`config.mk`:
```
export PLATFORM = asap7
export DESIGN_NAME = alu_seq_driver
export DESIGN_NICKNAME = d
export VERILOG_FILES = /design/src/rtl/alu_seq_driver.sv
export SDC_FILE = /design/constraint.sdc
export NUM_CORES = 1
export LEC_CHECK = 0
export BUFFER_PORTS_ARGS = -buffer_cell BUFx2_ASAP7_75t_R
export CORE_MARGIN = 1.2
export CORE_UTILIZATION = 59
export CORNER = TC
export DETAILED_ROUTE_END_ITERATION = 16
export PLACE_DENSITY_LB_ADDON = 0.3
export RECOVER_POWER = 50
export SKIP_CTS_REPAIR_TIMING = 1
export SLEW_MARGIN = 0
export SYNTH_ARGS = -nofsm -noshare
export SYNTH_HDL_FRONTEND = slang
export SYNTH_SLANG_ARGS = --single-unit
export TNS_END_PERCENT = 1
```
`constraint.sdc`:
```
# times in ps, capacitances in fF
create_clock -name clk -period 600 [get_ports clk]
set_input_delay 150 -clock clk [delete_from_list [all_inputs] [get_ports clk]]
set_output_delay 150 -clock clk [all_outputs]
set_load 1 [all_outputs]
```
`src/rtl/alu_seq_driver.sv`:
```
// Sequencer/checker for a 4-bit combinational ALU: accepts requests, drives the ALU from
// registers, captures its response a cycle later and scores it against a reference model.
module alu_seq_driver #(
    parameter int unsigned WIDTH = 4,
    parameter int unsigned CNT_W = 8
) (
    input  logic             clk,
    input  logic             reset,
    input  logic             in_valid,
    output logic             in_ready,
    input  logic [1:0]       in_op,
    input  logic [WIDTH-1:0] in_a,
    input  logic [WIDTH-1:0] in_b,
    output logic [WIDTH-1:0] alu_a,
    output logic [WIDTH-1:0] alu_b,
    output logic [1:0]       alu_op,
    input  logic [WIDTH-1:0] alu_out,
    input  logic             alu_equal,
    input  logic             alu_even,
    output logic             out_valid,
    input  logic             out_ready,
    output logic [WIDTH-1:0] out_result,
    output logic             out_equal,
    output logic             out_even,
    output logic             out_mismatch,
    input  logic             clr_err,
    output logic             err_sticky,
    output logic [CNT_W-1:0] op_count,
    output logic [CNT_W-1:0] err_count
);

    typedef enum logic [1:0] {StIdle, StIssue, StResp} state_e;

    state_e           state_q, state_d;
    logic             in_ready_q, in_ready_d;
    logic             out_valid_q, out_valid_d;
    logic [WIDTH-1:0] alu_a_q, alu_a_d;
    logic [WIDTH-1:0] alu_b_q, alu_b_d;
    logic [1:0]       alu_op_q, alu_op_d;
    logic [WIDTH-1:0] out_result_q, out_result_d;
    logic             out_equal_q, out_equal_d;
    logic             out_even_q, out_even_d;
    logic             out_mismatch_q, out_mismatch_d;
    logic             err_sticky_q, err_sticky_d;
    logic [CNT_W-1:0] op_count_q, op_count_d;
    logic [CNT_W-1:0] err_count_q, err_count_d;

    logic [WIDTH-1:0] exp_out;
    logic             exp_equal;
    logic             exp_even;
    logic             resp_mismatch;

    // Reference model works from the latched operands, which stay put until the next accept.
    always_comb begin
        exp_out = '0;
        unique case (alu_op_q)
            2'b00: exp_out = alu_a_q + alu_b_q;
            2'b01: exp_out = alu_a_q & alu_b_q;
            2'b10: exp_out = alu_a_q | alu_b_q;
            2'b11: exp_out = alu_a_q ^ alu_b_q;
        endcase
        exp_equal     = (alu_a_q == alu_b_q);
        exp_even      = ~exp_out[0];
        resp_mismatch = (alu_out != exp_out) || (alu_equal != exp_equal)
                        || (alu_even != exp_even);
    end

    always_comb begin
        state_d        = state_q;
        alu_a_d        = alu_a_q;
        alu_b_d        = alu_b_q;
        alu_op_d       = alu_op_q;
        out_result_d   = out_result_q;
        out_equal_d    = out_equal_q;
        out_even_d     = out_even_q;
        out_mismatch_d = out_mismatch_q;
        err_sticky_d   = err_sticky_q;
        op_count_d     = op_count_q;
        err_count_d    = err_count_q;

        // Clear first so a mismatch captured on the same edge overrides it.
        if (clr_err) begin
            err_sticky_d = 1'b0;
        end

        unique case (state_q)
            StIdle: begin
                if (in_valid) begin
                    alu_a_d  = in_a;
                    alu_b_d  = in_b;
                    alu_op_d = in_op;
                    state_d  = StIssue;
                end
            end
            StIssue: begin
                out_result_d   = alu_out;
                out_equal_d    = alu_equal;
                out_even_d     = alu_even;
                out_mismatch_d = resp_mismatch;
                if (resp_mismatch) begin
                    err_sticky_d = 1'b1;
                end
                state_d = StResp;
            end
            StResp: begin
                if (out_ready) begin
                    op_count_d = op_count_q + CNT_W'(1);
                    if (out_mismatch_q && (err_count_q != {CNT_W{1'b1}})) begin
                        err_count_d = err_count_q + CNT_W'(1);
                    end
                    state_d = StIdle;
                end
            end
            default: state_d = StIdle;
        endcase

        in_ready_d  = (state_d == StIdle);
        out_valid_d = (state_d == StResp);
    end

    always_ff @(posedge clk) begin
        if (reset) begin
            state_q        <= StIdle;
            in_ready_q     <= 1'b1;
            out_valid_q    <= 1'b0;
            alu_a_q        <= '0;
            alu_b_q        <= '0;
            alu_op_q       <= '0;
            out_result_q   <= '0;
            out_equal_q    <= 1'b0;
            out_even_q     <= 1'b0;
            out_mismatch_q <= 1'b0;
            err_sticky_q   <= 1'b0;
            op_count_q     <= '0;
            err_count_q    <= '0;
        end else begin
            state_q        <= state_d;
            in_ready_q     <= in_ready_d;
            out_valid_q    <= out_valid_d;
            alu_a_q        <= alu_a_d;
            alu_b_q        <= alu_b_d;
            alu_op_q       <= alu_op_d;
            out_result_q   <= out_result_d;
            out_equal_q    <= out_equal_d;
            out_even_q     <= out_even_d;
            out_mismatch_q <= out_mismatch_d;
            err_sticky_q   <= err_sticky_d;
            op_count_q     <= op_count_d;
            err_count_q    <= err_count_d;
        end
    end

    assign in_ready     = in_ready_q;
    assign out_valid    = out_valid_q;
    assign alu_a        = alu_a_q;
    assign alu_b        = alu_b_q;
    assign alu_op       = alu_op_q;
    assign out_result   = out_result_q;
    assign out_equal    = out_equal_q;
    assign out_even     = out_even_q;
    assign out_mismatch = out_mismatch_q;
    assign err_sticky   = err_sticky_q;
    assign op_count     = op_count_q;
    assign err_count    = err_count_q;

endmodule
```
# == Word level (Yosys, flattened, before mapping) ==
# Cells that the tools add are included.
# Widths: inputs -> output; s select.
# totals
regBits,38
in_bits,21
out_inout_bits,36
wordCells,47
# classes
n_addsub,3
eq_ne,11
muxes,7
bitwise_logic,4
reduce_logical,9
# ops
operator,n
$add 8x1->8 const B,2
$pmux 4 s4,1
$eq 2x2->1 const B,4
$ne 8x8->1 const B,1
$logic_not 2->1,3
$pmux 2 s3,1
$add 4x4->4,1
$and 4x4->4,1
$eq 2x1->1 const B,2
$eq 4x4->1,1
$mux 2,2
$ne 4x4->1,1
$or 4x4->4,1
$reduce_and 2->1,2
$xor 4x4->4,1
$mux 1,3
$reduce_and 3->1,1
$logic_or 1x1->1,2
$ne 1x1->1,2
$logic_and 1x1->1,1
$not 1->1,1

# == Logic depth before layout (Yosys ltp) ==
# depth
depth_word,7
ltp_mapped,9

# == Worst setup path after synthesis ==
# OpenSTA, ideal clock, no wires.
# synth_path
path_type,input-to-reg
from,input out_ready
to,"register op_count_q[7], in the netlist op_count[7]"
setup_time_ps,17.3
arrival_time_ps,337.7
path_slack_ps,245.0
stages,6
n_path_buf,0
cell_sequence,INVx1 OR5x1 OR5x1 OR2x2 XNOR2x1 AND2x2
# synth_via
elab_chain_len,1
# synth_rtl
item,line,source
"start, declared",21,"input logic out_ready,"
$reduce_and 2->1 (no source line),--,
"end signal, assigned",148,op_count_q <= op_count_d;
"end, declared",45,"logic [CNT_W-1:0] op_count_q, op_count_d;"
# No other way between the ends.
# A chain may end at the register's enable or synchronous reset.

# == Worst setup path after layout ==
# layout_path
from,"register alu_op_q[0], in the netlist alu_op[0]"
to,output alu_op[0]
# layout_lines
item,line,source
"start, declared",39,"logic [1:0] alu_op_q, alu_op_d;"
"start signal, assigned",142,alu_op_q <= alu_op_d;
"end, declared",16,"output logic [1:0] alu_op,"
# No word-level cell between the ends.

==> results by group <==
Outcome
  • Status: complete, no violations

Clocking
  • CTS Buf Count: 5
  • Htree depth: 2
  • Clock Latency Late Sink: 55 ps
  • Root Driver: BUFx2
  • CTS tree: done
  • Clock sink total: 37
  • Reg clk slew, reported paths: 40 ps
  • CTS max path bufs: 2

GRT
  • Vias in the first global route: 2011
  • Gr usage total: 0.0720
  • Largest net degree at the start of global routing: 33
  • GR Overflow Total: 0
  • Global-route M2 utilization: 0.155
  • Global-route M4 utilization: 0.0336
  • M3 track demand over resource: 0.133
  • First-pass GRT wire length: 848 um
  • Busiest layer in global routing: M2

STA
  • Post-layout minimum cycle time: 366 ps
  • Max Clk Rate: 2730 MHz
  • Worst slew pin tran: 182 ps
  • Post-Route Setup TNS: 0 ps
  • RSZ-0062 raised after global routing: false
  • Final Skew: 5.46 ps
  • Slew margin rel.: 0.430
  • Final setup viols: 0
  • Tcrit/Tclk final: 0.611
  • Pins over their slew limit: 0
  • Final hold violation count: 0

Critical path
  • Req. time, crit path: 450 ps
  • CP peak stage delay: 106 ps
  • WS Path Type: reg -> out
  • Crit-path cells: INVx3 > BUFx2
  • Setup crit end kind: primary output
  • Cell family with most CP delay: flip-flops
  • Crit-path max FO: 12
  • Critical Path Start Type: flop
  • WP data arrival: 216 ps
  • CP max-delay cell: DFFHQNx1
  • Crit path buffers/inverters: 2

Finish
  • Share of cells above drive strength 1: 0.415
  • Most frequent cells in the layout: 61 x BUFx2, 46 x INVx1, 37 x DFFHQNx1, 23 x OA211x2, 19 x NAND2x1
  • Layout Area Growth over Synthesis: 16.6%
  • Fillers: 282
  • Nets@finish: 320
  • ANT cells: 0
  • Final instance area: 35.7 sq um
  • Commonest non-fill, non-tap cell in the layout: BUFx2

Drt
  • DRC Markers: 0
  • First drt pass iteration count: 2
  • Wire per inst: 1.51 um
  • 1st-iter DRT viols: 64
  • Vias: 2248
  • Drt total wl: 531 um
  • Antenna Violating Nets Remaining: 0
  • Vias/cell: 6.40

Placed design
  • # port buffers: 56
  • GP Congestion: 0.532
  • Post-DP Area: 34.7 sq um
  • Post-DP HPWL: 411 um

Yosys
  • Distinct cells, synth: 35
  • Post-synthesis adder-cell area fraction: 0.0110
  • Synth area leader: DFFHQNx1
  • Post-Syn Instances: 251
  • Sequential area share after synthesis: 0.353
  • Post-synthesis compound-gate area fraction: 0.232
  • Synth Cell Area: 30.6 sq um
  • Share of Yosys cell area claimed by the top area cell type: 0.353
  • Post-synthesis simple-gate area fraction: 0.228
  • Syn Nets: 273
  • Syn Area/Cell: 0.122 sq um
  • Main combinational cell family by area after synthesis: compound AO/OA/AOI/OAI gates
  • Top cells by area, synth: DFFHQNx1 35%, OA211x2 8.8%, INVx1 6.6%
  • #FFs+latches synth: 37
  • Syn. warnings: 1
  • Xor/xnor share of the synthesized area: 0.0582

Power and ir drop
  • Power Density: 4870 nW/um^2
  • Pleak: 31.4 nW
  • Max VDD drop: 0.00220 V

Floorplan
  • Die ar.: 92.2 sq um
  • Die Y: 9.60 um
  • Starting density of the core: 0.611
  • Core area: 50.0 sq um
  • Die X: 9.60 um
  • IO Count: 57
  • # rows: 26

Hold path
  • Hold Path Class: reg -> reg

Job
  • Max_cap viols: 0
area by class of cell:
type / instances / area [sq um] / share of cell area
timing repair buffer: 56 / 4.08 / 0.114
clock inverter: 2 / 0.175 / 0.00491
inverter: 48 / 2.14 / 0.0601
clock buffer: 6 / 0.802 / 0.0225
sequential: 37 / 10.8 / 0.303
tap: 52 / 1.52 / 0.0425
multi-input combinational: 150 / 16.2 / 0.453
power breakdown:
group          internal [mW]  total (mW)  switching [mW]  leakage [nW]
Clock                 0.0267      0.0541          0.0273          1.26
Combinational         0.0206      0.0366          0.0159          21.9
Sequential            0.0769      0.0830         0.00610          8.23
cells by family after synthesis:
| kind of cell | after synthesis |
|---|---|
| xor+xnor | 11 |
| fa+ha+maj | 2 |
| simple gates | 76 |
| compound gates | 61 |
| flops | 37 |
| buf+inv | 64 |
worst paths after layout:
| check | cells after the start | endpoint | slack, ps | from |
|---|---|---|---|---|
| worst max register to register | 8 | err_sticky | 266 | alu_b[0] |
| worst max-delay path | 2 | alu_op[0] | 234 | alu_op[0] |
| worst min-delay path | 2 | op_count[5] | 69 | op_count[5] |
| worst min register to register | 2 | op_count[5] | 69 | op_count[5] |
cells in the mapped netlist:
cell      number
INVx1         46
DFFHQNx1      37
OA211x2       23
NAND2x1       19
AO21x1        15
AND2x2        12
OR3x1         11
XNOR2x2        9
AND3x1         8
BUFx2          8
OAI21x1        7
OR2x2          7
NOR2x1         6
AOI21x1        5
OR5x1          5
AND4x1         4
BUFx3          4
AO221x1        3
BUFx6f         3
OR4x1          3
OA21x2         2
AO211x2        1
AO21x2         1
AO32x1         1
AOI221x1       1
BUFx4f         1
FAx1           1
INVx2          1
INVx3          1
MAJx2          1
NOR3x1         1
OA222x2        1
OA31x2         1
XNOR2x1        1
XOR2x2         1
metrics by stage:
| step | cells | total power [mW] | setup WS, ps | util | hold slack [ps] |
|---|---|---|---|---|---|
| after floorplan | 251 | 0.117 | 245 | - | 66.6 |
| after global placement | 343 | 0.123 | 218 | 0.693 | 69.6 |
| after detailed placement | 343 | 0.123 | 217 | 0.693 | 69.9 |
| after CTS | 351 | 0.174 | 235 | 0.713 | 68.8 |
| after global routing | 351 | 0.179 | 224 | 0.713 | 70.8 |
| final | 351 | 0.174 | 234 | 0.713 | 68.8 |
layer usage:
layer / up-vias / share of wire / wire, um
M7: - / 0 / 0
M6: 0 / 0 / 0
M5: 0 / 0.056 / 30
M4: 34 / 0.10 / 53
M3: 121 / 0.45 / 240
M2: 1165 / 0.39 / 207
M1: 928 / - / -
flip-flops by register name, summed over array words and instances, names as in the netlist:
signal / flops
err_count: 8
op_count: 8
alu_a: 4
alu_b: 4
out_result: 4
alu_op: 2
state_q: 2
err_sticky: 1
in_ready: 1
out_equal: 1
out_even: 1
out_mismatch: 1
worst min-delay path, stage by stage, from the launching register on:
cell and delay, ps:
DFFHQNx1 63, NAND2x1 11, AND3x1 16
No activity file was read; power rests on OpenSTA's default activity.
